===== src/rtl/rf_ctrl_pkg.sv =====
// Shared register-file control types: address width, register count and the hardwired zero register.
package rf_ctrl_pkg;

    localparam int REG_ADDR_W = 5;
    localparam int NUM_REGS   = 32;

    typedef logic [REG_ADDR_W-1:0] reg_addr_t;

    localparam reg_addr_t ZERO_REG = 5'd0;

    function automatic logic [NUM_REGS-1:0] reg_onehot(input reg_addr_t addr);
        return NUM_REGS'(1) << addr;
    endfunction

endpackage


===== src/rtl/rf_wr_arbiter_if.sv =====
// Handshake bundle between the WB stage, the MDU, decode and the register file write port.
interface rf_wr_arbiter_if #(
    parameter int DATA_WIDTH = 32
);
    import rf_ctrl_pkg::*;

    logic                  wb_en;
    reg_addr_t             wb_addr;
    logic [DATA_WIDTH-1:0] wb_data;

    logic                  mdu_valid;
    reg_addr_t             mdu_addr;
    logic [DATA_WIDTH-1:0] mdu_data;
    logic                  mdu_ready;

    logic                  issue_valid;
    reg_addr_t             issue_addr;
    logic                  issue_ready;

    reg_addr_t             rs_addr;
    reg_addr_t             rt_addr;
    logic                  rs_busy;
    logic                  rt_busy;

    logic                  stall_pipe;
    logic                  rf_wr_en;
    reg_addr_t             rf_wr_addr;
    logic [DATA_WIDTH-1:0] rf_wr_data;
    logic [NUM_REGS-1:0]   busy_vec;

    modport master (
        output wb_en, wb_addr, wb_data,
        output mdu_valid, mdu_addr, mdu_data,
        input  mdu_ready,
        output issue_valid, issue_addr,
        input  issue_ready,
        output rs_addr, rt_addr,
        input  rs_busy, rt_busy,
        input  stall_pipe, rf_wr_en, rf_wr_addr, rf_wr_data, busy_vec
    );

    modport slave (
        input  wb_en, wb_addr, wb_data,
        input  mdu_valid, mdu_addr, mdu_data,
        output mdu_ready,
        input  issue_valid, issue_addr,
        output issue_ready,
        input  rs_addr, rt_addr,
        output rs_busy, rt_busy,
        output stall_pipe, rf_wr_en, rf_wr_addr, rf_wr_data, busy_vec
    );

endinterface


===== src/rtl/rf_scoreboard.sv =====
// Per-register pending-MDU-write scoreboard; set and clear land on the next posedge, set wins.
// Queries and issue_ready read registered state only; register 0 is never busy.
module rf_scoreboard
    import rf_ctrl_pkg::*;
(
    input  logic                clk,
    input  logic                rst_n,
    input  logic                set_en,
    input  reg_addr_t           set_addr,
    input  logic                clr_en,
    input  reg_addr_t           clr_addr,
    input  reg_addr_t           rs_addr,
    input  reg_addr_t           rt_addr,
    input  reg_addr_t           issue_addr,
    output logic                rs_busy,
    output logic                rt_busy,
    output logic                issue_ready,
    output logic [NUM_REGS-1:0] busy_vec
);

    logic [NUM_REGS-1:0] busy;
    logic [NUM_REGS-1:0] busy_nxt;

    always_comb begin
        busy_nxt = busy;
        if (clr_en) begin
            busy_nxt = busy_nxt & ~reg_onehot(clr_addr);
        end
        // Applied after the clear so a same-cycle reissue keeps the register busy.
        if (set_en) begin
            busy_nxt = busy_nxt | reg_onehot(set_addr);
        end
        busy_nxt[0] = 1'b0;
    end

    always_ff @(posedge clk or negedge rst_n) begin
        if (!rst_n) begin
            busy <= '0;
        end else begin
            busy <= busy_nxt;
        end
    end

    assign rs_busy     = busy[rs_addr];
    assign rt_busy     = busy[rt_addr];
    assign issue_ready = !busy[issue_addr] || (issue_addr == ZERO_REG);
    assign busy_vec    = busy;

endmodule


===== src/rtl/rf_wr_arbiter.sv =====
// Arbitrates the single RF write port between WB and the MDU; WB wins unless the MDU has waited STARVE_LIMIT cycles.
// Zero-cycle grant latency; starvation forces a one-cycle stall_pipe during which WB must be re-presented.
module rf_wr_arbiter
    import rf_ctrl_pkg::*;
#(
    parameter int DATA_WIDTH   = 32,
    parameter int STARVE_LIMIT = 4
) (
    input logic           clk,
    input logic           rst_n,
    rf_wr_arbiter_if.slave bus
);

    localparam int                CNT_W = $clog2(STARVE_LIMIT + 1);
    localparam logic [CNT_W-1:0]  LIMIT = CNT_W'(STARVE_LIMIT);

    logic [CNT_W-1:0]      wait_cnt;
    logic                  stall;
    logic                  wb_claim;
    logic                  mdu_sel;
    logic                  mdu_ready;
    logic                  mdu_hs;
    logic                  sb_issue_ready;
    logic                  issue_ready;
    logic                  issue_set;
    logic                  wr_en;
    reg_addr_t             wr_addr;
    logic [DATA_WIDTH-1:0] wr_data;

    assign stall     = (wait_cnt == LIMIT);
    assign wb_claim  = bus.wb_en && (bus.wb_addr != ZERO_REG);
    assign mdu_sel   = stall || !wb_claim;
    assign mdu_ready = rst_n && mdu_sel;
    assign mdu_hs    = bus.mdu_valid && mdu_ready;

    always_comb begin
        wr_en   = 1'b0;
        wr_addr = bus.wb_addr;
        wr_data = bus.wb_data;
        if (mdu_sel) begin
            if (mdu_hs) begin
                wr_en   = (bus.mdu_addr != ZERO_REG);
                wr_addr = bus.mdu_addr;
                wr_data = bus.mdu_data;
            end
        end else begin
            wr_en = 1'b1;
        end
        if (!rst_n) begin
            wr_en   = 1'b0;
            wr_addr = ZERO_REG;
            wr_data = '0;
        end
    end

    // Counts only while a result sits unaccepted; saturation is what raises stall.
    always_ff @(posedge clk or negedge rst_n) begin
        if (!rst_n) begin
            wait_cnt <= '0;
        end else if (!bus.mdu_valid || mdu_hs) begin
            wait_cnt <= '0;
        end else if (wait_cnt != LIMIT) begin
            wait_cnt <= wait_cnt + CNT_W'(1);
        end
    end

    assign issue_ready = rst_n && sb_issue_ready;
    assign issue_set   = bus.issue_valid && issue_ready && (bus.issue_addr != ZERO_REG);

    rf_scoreboard u_scoreboard (
        .clk         (clk),
        .rst_n       (rst_n),
        .set_en      (issue_set),
        .set_addr    (bus.issue_addr),
        .clr_en      (mdu_hs),
        .clr_addr    (bus.mdu_addr),
        .rs_addr     (bus.rs_addr),
        .rt_addr     (bus.rt_addr),
        .issue_addr  (bus.issue_addr),
        .rs_busy     (bus.rs_busy),
        .rt_busy     (bus.rt_busy),
        .issue_ready (sb_issue_ready),
        .busy_vec    (bus.busy_vec)
    );

    assign bus.mdu_ready   = mdu_ready;
    assign bus.issue_ready = issue_ready;
    assign bus.stall_pipe  = stall;
    assign bus.rf_wr_en    = wr_en;
    assign bus.rf_wr_addr  = wr_addr;
    assign bus.rf_wr_data  = wr_data;

endmodule


===== src/flat_wrapper.sv =====
// flat-port wrapper written by rule: the top's interface ports become plain ports
module rf_wr_arbiter_flat import rf_ctrl_pkg::*;
#(
    parameter int DATA_WIDTH   = 32,
    parameter int STARVE_LIMIT = 4
)
  (clk, rst_n, bus_wb_en, bus_wb_addr, bus_wb_data, bus_mdu_valid, bus_mdu_addr, bus_mdu_data, bus_mdu_ready, bus_issue_valid, bus_issue_addr, bus_issue_ready, bus_rs_addr, bus_rt_addr, bus_rs_busy, bus_rt_busy, bus_stall_pipe, bus_rf_wr_en, bus_rf_wr_addr, bus_rf_wr_data, bus_busy_vec);
  rf_wr_arbiter_if #(.DATA_WIDTH(DATA_WIDTH)) bus_i ();
  input logic clk;
  input logic rst_n;
  input wire logic [$bits(bus_i.wb_en)-1:0] bus_wb_en;
  input wire logic [$bits(bus_i.wb_addr)-1:0] bus_wb_addr;
  input wire logic [$bits(bus_i.wb_data)-1:0] bus_wb_data;
  input wire logic [$bits(bus_i.mdu_valid)-1:0] bus_mdu_valid;
  input wire logic [$bits(bus_i.mdu_addr)-1:0] bus_mdu_addr;
  input wire logic [$bits(bus_i.mdu_data)-1:0] bus_mdu_data;
  output wire logic [$bits(bus_i.mdu_ready)-1:0] bus_mdu_ready;
  input wire logic [$bits(bus_i.issue_valid)-1:0] bus_issue_valid;
  input wire logic [$bits(bus_i.issue_addr)-1:0] bus_issue_addr;
  output wire logic [$bits(bus_i.issue_ready)-1:0] bus_issue_ready;
  input wire logic [$bits(bus_i.rs_addr)-1:0] bus_rs_addr;
  input wire logic [$bits(bus_i.rt_addr)-1:0] bus_rt_addr;
  output wire logic [$bits(bus_i.rs_busy)-1:0] bus_rs_busy;
  output wire logic [$bits(bus_i.rt_busy)-1:0] bus_rt_busy;
  output wire logic [$bits(bus_i.stall_pipe)-1:0] bus_stall_pipe;
  output wire logic [$bits(bus_i.rf_wr_en)-1:0] bus_rf_wr_en;
  output wire logic [$bits(bus_i.rf_wr_addr)-1:0] bus_rf_wr_addr;
  output wire logic [$bits(bus_i.rf_wr_data)-1:0] bus_rf_wr_data;
  output wire logic [$bits(bus_i.busy_vec)-1:0] bus_busy_vec;
  assign bus_i.wb_en = bus_wb_en;
  assign bus_i.wb_addr = bus_wb_addr;
  assign bus_i.wb_data = bus_wb_data;
  assign bus_i.mdu_valid = bus_mdu_valid;
  assign bus_i.mdu_addr = bus_mdu_addr;
  assign bus_i.mdu_data = bus_mdu_data;
  assign bus_mdu_ready = bus_i.mdu_ready;
  assign bus_i.issue_valid = bus_issue_valid;
  assign bus_i.issue_addr = bus_issue_addr;
  assign bus_issue_ready = bus_i.issue_ready;
  assign bus_i.rs_addr = bus_rs_addr;
  assign bus_i.rt_addr = bus_rt_addr;
  assign bus_rs_busy = bus_i.rs_busy;
  assign bus_rt_busy = bus_i.rt_busy;
  assign bus_stall_pipe = bus_i.stall_pipe;
  assign bus_rf_wr_en = bus_i.rf_wr_en;
  assign bus_rf_wr_addr = bus_i.rf_wr_addr;
  assign bus_rf_wr_data = bus_i.rf_wr_data;
  assign bus_busy_vec = bus_i.busy_vec;
  rf_wr_arbiter #(.DATA_WIDTH(DATA_WIDTH), .STARVE_LIMIT(STARVE_LIMIT)) u_core (.clk(clk), .rst_n(rst_n), .bus(bus_i));
endmodule

===== config.mk =====
export PLATFORM = asap7
export DESIGN_NAME = rf_wr_arbiter_flat
export DESIGN_NICKNAME = d
export VERILOG_FILES = /design/src/rtl/rf_ctrl_pkg.sv /design/src/rtl/rf_wr_arbiter_if.sv /design/src/rtl/rf_scoreboard.sv /design/src/rtl/rf_wr_arbiter.sv /design/src/flat_wrapper.sv
export SDC_FILE = /design/constraint.sdc
export NUM_CORES = 1
export LEC_CHECK = 0
export BUFFER_PORTS_ARGS = -buffer_cell BUFx4_ASAP7_75t_R
export CAP_MARGIN = 10
export CORE_MARGIN = 1.5
export CORE_UTILIZATION = 54
export CORNER = TC
export DETAILED_ROUTE_END_ITERATION = 6
export PLACE_DENSITY = 0.95
export SLEW_MARGIN = 10
export SYNTH_ARGS = -nofsm -noshare
export SYNTH_HDL_FRONTEND = slang
export SYNTH_SLANG_ARGS = --single-unit

===== constraint.sdc =====
# times in ps, capacitances in fF
create_clock -name clk -period 1095 [get_ports clk]
set_input_delay 219 -clock clk [delete_from_list [all_inputs] [get_ports clk]]
set_output_delay 219 -clock clk [all_outputs]
set_load 1 [all_outputs]

=== Yosys cells after proc, flatten, opt, wreduce, memory -nomap -nowiden ===
Cells that the tools add are included.

* Bits in registers: 34
* Input bits: 94
* Output and inout bits: 75
* Logic and storage cells: 49

* Add/subtract/negate cells: 1
* $lt $le $gt $ge: 3
* Eq/ne operators: 2
* Shifts and indexed selects: 2
* Muxes and demuxes: 19
* Bitwise gates (word level): 3
* Reductions and logical operators: 17

{| class="wikitable"
|+ Operators with widths
! operator !! count
|-
| $mux 32 || 5
|-
| $shl 1x5->32 const A || 2
|-
| $and 32x32->32 || 1
|-
| $not 32->32 || 1
|-
| $or 32x32->32 || 1
|-
| $lt 5x6->1 const B || 3
|-
| $bmux 1 s5 || 3
|-
| $mux 5 || 3
|-
| $reduce_bool 5->1 || 3
|-
| $logic_and 1x1->1 || 6
|-
| $mux 1 || 6
|-
| $mux 3 || 2
|-
| $logic_not 5->1 || 1
|-
| $add 3x1->3 const B || 1
|-
| $eq 3x3->1 const B || 1
|-
| $logic_not 1->1 || 3
|-
| $logic_or 1x1->1 || 3
|-
| $ne 3x3->1 const B || 1
|-
| $reduce_bool 2->1 || 1
|}

=== Depth between registers and ports, before layout ===
Gate-level depths: netlist of the first run.

* Depth in word-level cells: 9
* Depth in mapped cells: 8
* Mapped depth without buffers: 6

=== Cells and area by module ===
Synthesis of the first run repeated with hierarchy kept, for this count alone.

* Cells, all modules: 497
* Area, all modules: 56.279 sq um

{| class="wikitable"
|+ By module, submodules not included
! module !! instances !! cells each !! area an instance (sq um) !! seq. area each (sq um)
|-
| rf_scoreboard || 1 || 336 || 39.351 || 11.751
|-
| rf_wr_arbiter || 1 || 161 || 16.927 || 1.137
|}

=== Least setup slack after synthesis of the first run ===
OpenSTA, ideal clock, no wires.

* Path type: input-to-output
* From: input bus_wb_addr[4]
* To: output bus_rf_wr_addr[0]
* Arrival time: 440.9 ps
* Required time: 876.0 ps
* Slack: 435.1 ps
* Cell stages on the path: 7
* Buffers on the path: 2
* Path through: OR5x1 > OA211x2 > OR3x1 > BUFx2 > BUFx2 > AND3x1 > AO21x1

* Cells in the longest elaborated chain, start to end: 9

{| class="wikitable"
|+ RTL lines
! element !! line !! RTL
|-
| start: declaration || flat_wrapper.sv:12 || <nowiki>input wire logic [$bits(bus_i.wb_addr)-1:0] bus_wb_addr;</nowiki>
|-
| $reduce_bool 5->1 * || rf_wr_arbiter.sv:31 || <nowiki>assign wb_claim = bus.wb_en && (bus.wb_addr != ZERO_REG);</nowiki>
|-
| $logic_and 1x1->1 * || rf_wr_arbiter.sv:31 ||
|-
| $logic_not 1->1 * || rf_wr_arbiter.sv:32 || <nowiki>assign mdu_sel = stall || !wb_claim;</nowiki>
|-
| $logic_or 1x1->1 * || rf_wr_arbiter.sv:32 ||
|-
| $logic_and 1x1->1 || rf_wr_arbiter.sv:33 || <nowiki>assign mdu_ready = rst_n && mdu_sel;</nowiki>
|-
| $logic_and 1x1->1 || rf_wr_arbiter.sv:34 || <nowiki>assign mdu_hs = bus.mdu_valid && mdu_ready;</nowiki>
|-
| $mux 5 || rf_wr_arbiter.sv:41 || <nowiki>if (mdu_hs) begin</nowiki>
|-
| $mux 5 * || rf_wr_arbiter.sv:40 || <nowiki>if (mdu_sel) begin</nowiki>
|-
| $mux 5 * || rf_wr_arbiter.sv:49 || <nowiki>if (!rst_n) begin</nowiki>
|-
| end: declaration || flat_wrapper.sv:27 || <nowiki>output wire logic [$bits(bus_i.rf_wr_addr)-1:0] bus_rf_wr_addr;</nowiki>
|}

Mark *: on every way between the ends. The rest lies on a longest branch, timed or not.

=== Worst setup path in the final report of the first run ===
* From: input rst_n
* To: output bus_rf_wr_data[9]

* Cells in the longest elaborated chain, start to end: 5

{| class="wikitable"
|+ RTL lines
! element !! line !! RTL
|-
| start: declaration || flat_wrapper.sv:10 || <nowiki>input logic rst_n;</nowiki>
|-
| $logic_and 1x1->1 || rf_wr_arbiter.sv:33 ||
|-
| $logic_and 1x1->1 || rf_wr_arbiter.sv:34 ||
|-
| $mux 32 || rf_wr_arbiter.sv:41 ||
|-
| $mux 32 || rf_wr_arbiter.sv:40 ||
|-
| $mux 32 * || rf_wr_arbiter.sv:49 ||
|-
| end: declaration || flat_wrapper.sv:28 || <nowiki>output wire logic [$bits(bus_i.rf_wr_data)-1:0] bus_rf_wr_data;</nowiki>
|}

Marks and branches as above.

==> results of run 1 <==
==> logic make-up (layout without fill, tap and decap cells) <==
family / Yosys count / count (layout) / share of synthesized area
buffers and inverters: 79 / 228 / 0.0884
other: 2 / 35 / 0.00174
DFF: 34 / 34 / 0.256
xor gates and xnor gates: 1 / 1 / 0.00319
and+or+nand+nor: 165 / 165 / 0.308
AOI/OAI and AO/OA: 163 / 163 / 0.342
==> metrics by stage <==
step / setup slack (ps) / total power [mW] / hold WS (ps) / instance area (um2)
final: 282 / 0.141 / 71.5 / 69.6
after global routing: 269 / 0.145 / 73.5 / 69.6
after CTS: 302 / 0.140 / 71.3 / 69.6
after detailed placement: 303 / 0.117 / 72.9 / 68.8
after global placement: 314 / 0.116 / 72.4 / 68.8
after floorplan: 435 / 0.0870 / 70.6 / 51.7
==> report_power, final <==
part	internal [mW]	switching [mW]	leakage (nW)	total, mW
Sequential	0.0390	0.00801	6.55	0.0470
Clock	0.0124	0.0123	0.955	0.0247
Combinational	0.0404	0.0288	51.2	0.0693
Total	0.0918	0.0491	58.7	0.141
==> critical path, stage by stage <==
cell	delay, ps
BUFx4	62
INVx1	53
OR3x1	124
AND3x1	49
AO21x1	24
BUFx4	27
==> cell usage in the layout (no fill, tap or decap), types with 2 or more instances in the layout <==
master / n
OA21x2: 9
AO32x1: 2
OR3x1: 17
AO21x1: 80
OA211x2: 34
AOI21x1: 28
NOR2x1: 10
OR5x1: 3
AO31x2: 2
BUFx4: 167
AO221x1: 3
INVx1: 50
BUFx2: 6
AND3x1: 63
AOI221x1: 2
AND4x1: 4
AND5x2: 4
DFFASRHQNx1: 34
INVx2: 2
TIEHIx1: 34
NAND2x1: 38
AND2x2: 23
==> worst paths after layout <==
check                                                         to  slack [ps]  depth (start not counted)
worst min register to register  u_core.u_scoreboard.busy_vec[28]          72                          2
worst max register to register   u_core.u_scoreboard.busy_vec[3]         714                          7
worst min-delay path            u_core.u_scoreboard.busy_vec[28]          72                          2
worst max-delay path                           bus_rf_wr_data[9]         282                          6
min in group asynchronous       u_core.u_scoreboard.busy_vec[10]         180                          1
max in group asynchronous        u_core.u_scoreboard.busy_vec[8]         858                          1
==> routing by layer <==
layer / share of wire / routed length, um
M7: 0 / 0
M6: 0 / 0
M5: 0.090 / 146
M4: 0.16 / 258
M3: 0.47 / 766
M2: 0.28 / 460
==> state kept, by name (all words and copies together), names as in the netlist <==
signal	cells
u_core.wait_cnt	3
u_core.u_scoreboard.busy_vec	31
==> cell type report <==
cell class,instances,area [um2],area share
repair buffers,168,17.1,0.246
well taps,70,2.04,0.0293
multi-input cells,329,32.9,0.472
tie cells,35,1.53,0.0220
flip-flops and latches,34,12.9,0.185
clock buffers,8,0.816,0.0117
inverters,52,2.30,0.0331
==> impl_results.md, run 1 <==
* Share of cells above drive strength 1 at 0.406
* Top post-synthesis cells by count: AO21x1 (80), AND3x1 (63), INVx1 (50), NAND2x1 (38)
* Final #Nets at 719
* Placed instance count at 688
* CTS tree: built
* Maximum capacitance violations at 0
* GR Layer Usage M4 at 0.0479
* Crit path kind: primary input to output port
* Outcome: finished, final reports clean
* Grt M3 use at 0.233
* Clock slew at reported path FFs at 30 ps
* CTS root buf: BUFx2
* Period utilization at 0.742
* Worst-Margin Slew at 246 ps
* RSZ-0062 raised after global routing: no
* Vias in the first global route at 4734
* Vias at 5191
* FFs w/ async S/R, synth at 1.00
* Latest clock arrival within the worst-skew pair at 53 ps
* GPL Wtd Cong at 0.612
* Largest net degree at the start of global routing at 74
* Most common cell in the synthesized netlist: AO21x1
* Share of the synthesized area in the top cell type at 0.256
* Clock Tree Buf Depth at 2
* WL final at 1.63 mm
* H-Tree Depth at 2
* LEAKAGE at 58.7 nW
* Initial core utilization at 0.554
* Synth Instances at 444
* Top FF cell, synth: DFFASRHQNx1
* Clock sink total at 34
* P&R area growth vs syn at 38.4%
* Post-synthesis cell type count at 31
* I/O pin count at 169
* Number of CTS-inserted buffers at 5
* Synthesized flop and latch total at 34
* Hold Fails Final Rpt at 0
* Seq/Total Area, Yosys at 0.256
* Setup violators final at 0
* Total gr overflow at 0
* Synth area leader: DFFASRHQNx1
* TritonRoute pass-1 iters at 4
* Final ANT Viol Nets at 0
* # diodes at 0
* Final min period at 813 ps
* Vias/cell at 7.46
* PwrDens at 2030 nW/um2
* Clock Skew at 5.49 ps
* Per-cell routed wire length at 2.34 um
* Peak Freq at 1230 MHz
* CTS resizes at 0
* Crit. End Element: output port
* Filler instances at 462
* Crit start category: primary input
* First-pass GRT wire length at 2.49 mm
* Busiest grt layer: M2
* Finished Core Util at 0.766
* R2r startpoint: u_core.wait_cnt[1]
* Sum Neg Setup Slack at 0 ps
* Number of port buffers at 167
* Rel. slew slack at 0.230
* CP startpoint: rst_n
* Yosys warns at 1
* Post-synthesis cell area at 50.3 um2
* DRC viols at 0
* HP Class: flop to flop
* Die Y at 12.7 um
* DR iter-0 viols at 177
* DP Wirelength at 1.34 mm
* Synth Area per Inst at 0.113 um2
* Crit-path max FO at 73
* HP Start: u_core.u_scoreboard.busy_vec[28]
* All-Layer GR Usage at 0.118
* Core ar. at 90.8 um2
* FP Rows at 35
* # hold bufs at CTS at 0
* Die ar. at 160 um2
* Worst EP arrival at 594 ps
* Max Slew Vio Count at 0
* Peak VDD IR at 0.731 mV
* Worst Path Required at 876 ps
* Post-Layout Cell Count at 696
* M2 Resource Use GR at 0.240
* Synth top area cells: DFFASRHQNx1 (26%), AO21x1 (14%), AND3x1 (11%), OA211x2 (7.9%), NAND2x1 (6.6%)
* Die width at 12.7 um
* Post-CTS setup buffers at 0
Power figures use the tool's default switching activity.
==> run 2, diff against run 1 <==
Settings changed: ABC_AREA from default to 1, CORE_UTILIZATION 54 to 53, PLACE_DENSITY 0.95 to 0.93.
Clock period 1095 ps to 790 ps, I/O delays scaled along.
==> impl_results.md, run 2 <==
* Outcome: finished, final reports clean
* RSZ-0062 raised after global routing: no
* Yosys warns at 1 (unchanged)
* Setup violators final at 0 (unchanged)
* Dpl ws at 194 ps (-109 ps)
* Post-Layout Cell Count at 786 (+13%)
* P_sw at 0.0969 mW (+97%)
* Die ar. at 192 um2 (+20%)
* Final worst setup slack at 190 ps (-92.2 ps)
* Area post-placement at 78.1 um2 (+14%)
* Top FF cell, synth: DFFASRHQNx1
* R2R setup slack at 367 ps (-347 ps)
* Clk network pwr share at 0.168 (-0.007)
* Clock Tree Buf Depth at 2 (unchanged)
* LEAKAGE at 61.9 nW (+5.5%)
* Final instance area at 79.1 um2 (+14%)
* Crit start category: primary input
* Per-cell routed wire length at 2.48 um (+5.8%)
* Largest net degree at the start of global routing at 72 (-2.7%)
* Core ar. at 114 um2 (+25%)
* Crit-path max FO at 54 (-26%)
* Synth Area per Inst at 0.112 um2 (-0.87%)
* Max Slew Vio Count at 0 (unchanged)
* GPL Wtd Cong at 0.614 (+0.39%)
* Top post-synthesis cells by count: OAI21x1 (95), AO21x1 (78), OR5x1 (63), INVx1 (51), BUFx2 (47)
* HP Start: u_core.wait_cnt[0]
* Post-synthesis cell type count at 30 (-3.2%)
* Commonest non-fill, non-tap cell in the layout: BUFx4
* Final #Nets at 801 (+11%)
* Peak Freq at 1670 MHz
* DR iter-0 viols at 191 (+7.9%)
* Clock slew at reported path FFs at 20 ps (-10 ps)
* Synth top area cells: DFFASRHQNx1 (21%), OAI21x1 (18%), OR5x1 (12%), AO21x1 (11%), AND3x1 (5.9%)
* Placed instance count at 778 (+13%)
* Reg-to-Reg End: u_core.u_scoreboard.busy_vec[22]
* Seq pwr share at 0.278 (-0.055)
* # hold bufs at CTS at 0 (unchanged)
* Worst-case reg-to-reg path depth at 9 (+2)
* WHS Path Cells at 1 (-1)
* Commonest non-fill, non-tap cells in the layout: BUFx4 (172), OAI21x1 (95), AO21x1 (78), OR5x1 (63), INVx1 (51)
* Final min period at 600 ps
* Number of CTS-inserted buffers at 5 (unchanged)
* Rel. slew slack at 0.311 (+0.0809)
* FP Rows at 39 (+11%)
* Final hold slack at 74.5 ps (+2.98 ps)
* PwrDens at 2980 nW/um2 (+47%)
* R2r startpoint: u_core.wait_cnt[0]
* Share of cells above drive strength 1 at 0.339 (-0.0668)
* Peak VDD IR at 1.33 mV (+82%)
* Final ANT Viol Nets at 0 (unchanged)
* WHS Endpoint: u_core.wait_cnt[0]
* TritonRoute pass-1 iters at 4 (unchanged)
* First-pass GRT wire length at 3.04 mm (+22%)
* Post-CTS setup buffers at 0 (unchanged)
* Crit path kind: primary input to output port
* Vias in the first global route at 5771 (+22%)
* Initial core utilization at 0.550 (-0.00373)
* Sum Neg Setup Slack at 0 ps (unchanged)
* Share of the synthesized area in the top cell type at 0.206 (-0.0502)
* CTS root buf: BUFx4
* Seq/Total Area, Yosys at 0.206 (-0.0502)
* H-Tree Depth at 2 (unchanged)
* Max reg flops at 31 (unchanged)
* Worst-Margin Slew at 220 ps (-25.9 ps)
* P&R area growth vs syn at 26.4%
* Post-synthesis cell area at 62.5 um2 (+24%)
* Worst EP arrival at 442 ps (-152 ps)
* Vias at 6191 (+19%)
* HP Class: flop to flop
* WL final at 1.95 mm (+19%)
* Maximum capacitance violations at 0 (unchanged)
* # diodes at 0 (unchanged)
* Finished Core Util at 0.695 (-0.0708)
* Clock sink total at 34 (unchanged)
* Combinational cell fraction of total power at 0.553 (+0.062)
* Hold Fails Final Rpt at 0 (unchanged)
* FFs w/ async S/R, synth at 1.00 (unchanged)
* Synth Instances at 557 (+25%)
* I/O pin count at 169 (unchanged)
* Synth area leader: DFFASRHQNx1
* Crit. End Element: output port
* Number of port buffers at 167 (unchanged)
* DRC viols at 0 (unchanged)
* All-Layer GR Usage at 0.119 (+0.00116)
* CTS resizes at 0 (unchanged)
* Die Y at 13.9 um (+9.6%)
* Total gr overflow at 0 (unchanged)
* Most common cell in the synthesized netlist: OAI21x1
* Latest clock arrival within the worst-skew pair at 55 ps (+3 ps)
* Period utilization at 0.759
* Total power at 0.236 mW (+67%)
* Int Power at 0.139 mW (+51%)
* Switching Share at 0.411 (+0.0623)
* Clock Skew at 4.22 ps (-1.27 ps)
* Die width at 13.9 um (+9.6%)
* Synthesized flop and latch total at 34 (unchanged)
* CTS tree: built
* Worst Path Required at 632 ps (-244 ps)
* Vias/cell at 7.88 (+5.6%)
* DP Wirelength at 1.50 mm (+12%)
==> run 2: changes by cell type in the layout (fill, tap and decap cells not counted), sizes merged, moves of 3 or more <==
cell | previous run | this run
OAI21 | 1 | 95
AOI21 | 28 | 13
AND3 | 63 | 42
AND2 | 23 | 37
AND5 | 4 | 0
NOR2 | 10 | 43
OR3 | 17 | 0
AND4 | 4 | 1
OA21 | 9 | 17
OA211 | 34 | 0
AO221 | 3 | 0
NAND2 | 38 | 11
OR5 | 3 | 63
==> run 2: area by class of cell <==
class                      count  area [um2]
inverter                      54        2.48
tie                           35        1.53
tap                           78        2.27
timing repair buffer         170        17.3
sequential                    34        12.9
fill                         591        34.7
clock buffer                   8       0.962
multi-input combinational    407        41.6
==> run 2: routing by layer <==
metal,GRT usage,vias to the layer above,wire length (um)
M3,0.237,718,919
M5,0.0313,2,74
M1,-,2265,-
M7,0,-,0
M4,0.0750,80,404
M6,0,2,0
M2,0.241,3124,550
==> run 2: kinds of logic (layout without fill, tap and decap cells) <==
logic type	count (synthesis)	in the layout	share of synthesized area
flip-flops	34	34	0.206
XOR/XNOR	1	1	0.00256
AO/OA/AOI/OAI	206	206	0.344
other	2	35	0.00140
AND/OR/NAND/NOR	200	200	0.319
buffers and inverters	114	232	0.127
==> run 2: worst max path at each step <==
stage | from | slack [ps] | depth (start not counted) | endpoint
2_1_floorplan | bus_wb_addr[4] | 287 | 6 | bus_rf_wr_data[14]
3_3_place_gp | bus_wb_addr[4] | 196 | 9 | bus_rf_wr_addr[4]
3_5_place_dp | bus_wb_addr[4] | 194 | 9 | bus_rf_wr_addr[4]
4_1_cts | bus_wb_addr[4] | 194 | 9 | bus_rf_wr_addr[4]
5_1_grt | bus_wb_addr[4] | 179 | 9 | bus_rf_wr_addr[4]
6_report | bus_wb_addr[4] | 190 | 8 | bus_rf_wr_addr[2]
==> run 2: critical path: stages <==
cell and delay [ps]:
BUFx4 21, OR5x1 21, AND3x1 28, NOR2x1 20, NAND2x2 99, NOR2x1 31
AO21x1 28, BUFx4 27
==> run 2: power groups by stage <==
stage / clock, mW / sequential, mW / combinational, mW
floorplan: 0 / 0.0644 / 0.0852
global placement: 0 / 0.0662 / 0.128
detailed placement: 0 / 0.0665 / 0.130
CTS: 0.0394 / 0.0653 / 0.130
global route: 0.0407 / 0.0663 / 0.137
finish: 0.0397 / 0.0656 / 0.130
==> run 3, diff against run 2 <==
Settings changed: ABC_AREA 1 to 0, CORE_UTILIZATION 53 to 45, PLACE_DENSITY 0.93 to 0.88.
Clock period 790 ps to 510 ps, I/O delays scaled along.
==> impl_results.md, run 3 (same netlist as run 1, synthesis figures left out) <==
* GPL Wtd Cong at 0.618 (+0.67%)
* P&R area growth vs syn at 39.0%
* Initial core utilization at 0.465 (-0.0844)
* Die Y at 13.6 um (-2.1%)
* Worst-case reg-to-reg path depth at 6 (-3)
* Die ar. at 184 um2 (-4.2%)
* Total power at 0.291 mW (+24%)
* Number of port buffers at 167 (unchanged)
* Number of CTS-inserted buffers at 5 (unchanged)
* Vias/cell at 7.29 (-7.5%)
* Period utilization at 0.911
* Crit-path cells: BUFx4 > OR5x1 > OA211x2 > OR3x1 > BUFx6f > AND3x1 > AO21x1 > BUFx4
* Capture point of the worst path: bus_rf_wr_data[23]
* Total gr overflow at 0 (unchanged)
* Clock slew at reported path FFs at 33 ps (+13 ps)
* Clock Tree Buf Depth at 2 (unchanged)
* TritonRoute pass-1 iters at 4 (unchanged)
* Area post-placement at 69.3 um2 (-11%)
* Clock sink total at 34 (unchanged)
* R2r startpoint: u_core.u_scoreboard.busy_vec[10]
* CTS tree: built
* Vias at 5136 (-17%)
* All-Layer GR Usage at 0.105 (-0.0141)
* CTS resizes at 0 (unchanged)
* Latest clock arrival within the worst-skew pair at 54 ps (about the same)
* Commonest non-fill, non-tap cell in the layout: BUFx4
* H-Tree Depth at 2 (unchanged)
* Vias in the first global route at 4790 (-17%)
* CP startpoint: bus_wb_addr[0]
* Commonest non-fill, non-tap cells in the layout: BUFx4 (167), AO21x1 (80), AND3x1 (63), INVx1 (50), NAND2x1 (38)
* Worst Path Required at 408 ps (-224 ps)
* DR iter-0 viols at 154 (-19%)
* Maximum capacitance violations at 0 (unchanged)
* Peak VDD IR at 1.98 mV (+49%)
* Rel. slew slack at 0.545 (+0.233)
* HP Class: primary input to asynchronous set/reset pin
* Max reg flops at 31 (unchanged)
* LEAKAGE at 59.0 nW (-4.7%)
* Setup violators final at 0 (unchanged)
* Most frequent cell on the critical path: BUFx4
* CTS root buf: BUFx2
* WL final at 1.64 mm (-16%)
* Crit. End Element: output port
* Peak Freq at 2150 MHz
* DRC viols at 0 (unchanged)
* Max Slew Vio Count at 0 (unchanged)
* PwrDens at 4170 nW/um2 (+40%)
* Worst path max stage delay at 45 ps (-54 ps)
* Post-CTS setup buffers at 0 (unchanged)
* Final instance area at 69.9 um2 (-12%)
* Die width at 13.6 um (-2.1%)
* Crit path kind: primary input to output port
* Final #Nets at 722 (-9.9%)
* I/O pin count at 169 (unchanged)
* Crit start category: primary input
* DP Wirelength at 1.37 mm (-8.6%)
* Final hold slack at 65.8 ps (-8.69 ps)
* Register area at 12.9 um2 (unchanged)
* Finished Core Util at 0.647 (-0.0482)
* Worst-Margin Slew at 146 ps (-74.7 ps)
* # hold bufs at CTS at 0 (unchanged)
* RSZ-0062 raised after global routing: no
* Crit-path max FO at 38 (-30%)
* Share of cells above drive strength 1 at 0.409 (+0.0696)
* Clock Skew at 4.92 ps (+0.703 ps)
* Largest net degree at the start of global routing at 73 (+1.4%)
* Core ar. at 108 um2 (-5.0%)
* Reg-to-Reg End: u_core.u_scoreboard.busy_vec[16]
* Final min period at 465 ps
* Multi-input logic area at 32.9 um2 (-21%)
* Per-cell routed wire length at 2.33 um (-6.1%)
* Worst EP arrival at 363 ps (-79 ps)
* Slowest stage cell, crit path: OR5x1
* Hold Fails Final Rpt at 0 (unchanged)
* Outcome: finished, final reports clean
* Filler instances at 568 (-3.9%)
* R2R setup slack at 190 ps (-177 ps)
* Sum Neg Setup Slack at 0 ps (unchanged)
* FP Rows at 38 (-2.6%)
* Final ANT Viol Nets at 0 (unchanged)
* # diodes at 0 (unchanged)
* First-pass GRT wire length at 2.47 mm (-19%)
run 3: cell count changes in the layout (fill, tap and decap cells not counted), moves of 8 or more:
cell,change
NOR2x1,-32
OA211x2,+34
AOI21x1,+15
NAND2x1,+28
OR3x1,+17
OR5x1,-60
AND2x2,-14
OA21x2,-8
OAI21x1,-94
AND3x1,+21
run 3: worst min-delay path by stage:
stage	startpoint	end	slack [ps]
floorplan	u_core.u_scoreboard.busy_vec[17]	u_core.u_scoreboard.busy_vec[17]	71
global placement	u_core.u_scoreboard.busy_vec[5]	u_core.u_scoreboard.busy_vec[5]	72
detailed placement	u_core.u_scoreboard.busy_vec[28]	u_core.u_scoreboard.busy_vec[28]	73
CTS	bus_mdu_valid	u_core.wait_cnt[1]	68
global route	rst_n	u_core.u_scoreboard.busy_vec[14]	66
finish	rst_n	u_core.u_scoreboard.busy_vec[14]	66
run 3: critical path, delay by kind of cell:
family	cells	cell delay, ps
and+or+nand+nor	3	106
buffers and inverters	3	80
AOI/OAI and AO/OA	2	66
run 3: area by class of cell:
type | instances | share of cell area
repair buffers | 171 | 0.251
tie cells | 35 | 0.0219
clock inverters | 1 | 0.00104
inverters | 52 | 0.0330
multi-input cells | 329 | 0.470
well taps | 76 | 0.0317
flip-flops and latches | 34 | 0.184
clock buffers | 7 | 0.00730
run 3: where the power goes:
part           leakage [nW]  total, mW  internal (mW)  switching (mW)
clock                 0.554     0.0418         0.0146          0.0273
combinational          51.9      0.148         0.0873          0.0612
sequential             6.55      0.101         0.0837          0.0173
run 3: metal layers:
layer | track usage | routed length (um)
M2 | 0.203 | 494
M3 | 0.208 | 768
M4 | 0.0585 | 263
M5 | 0.0485 | 114
M6 | 0 | 0
M7 | 0 | 0
run 3: metrics by stage:
stage          instances  worst slack [ps]
2_1_floorplan        477              84.1
3_3_place_gp         697              54.2
3_5_place_dp         697              50.7
4_1_cts              705              50.3
5_1_grt              705              40.2
6_report             705              45.2
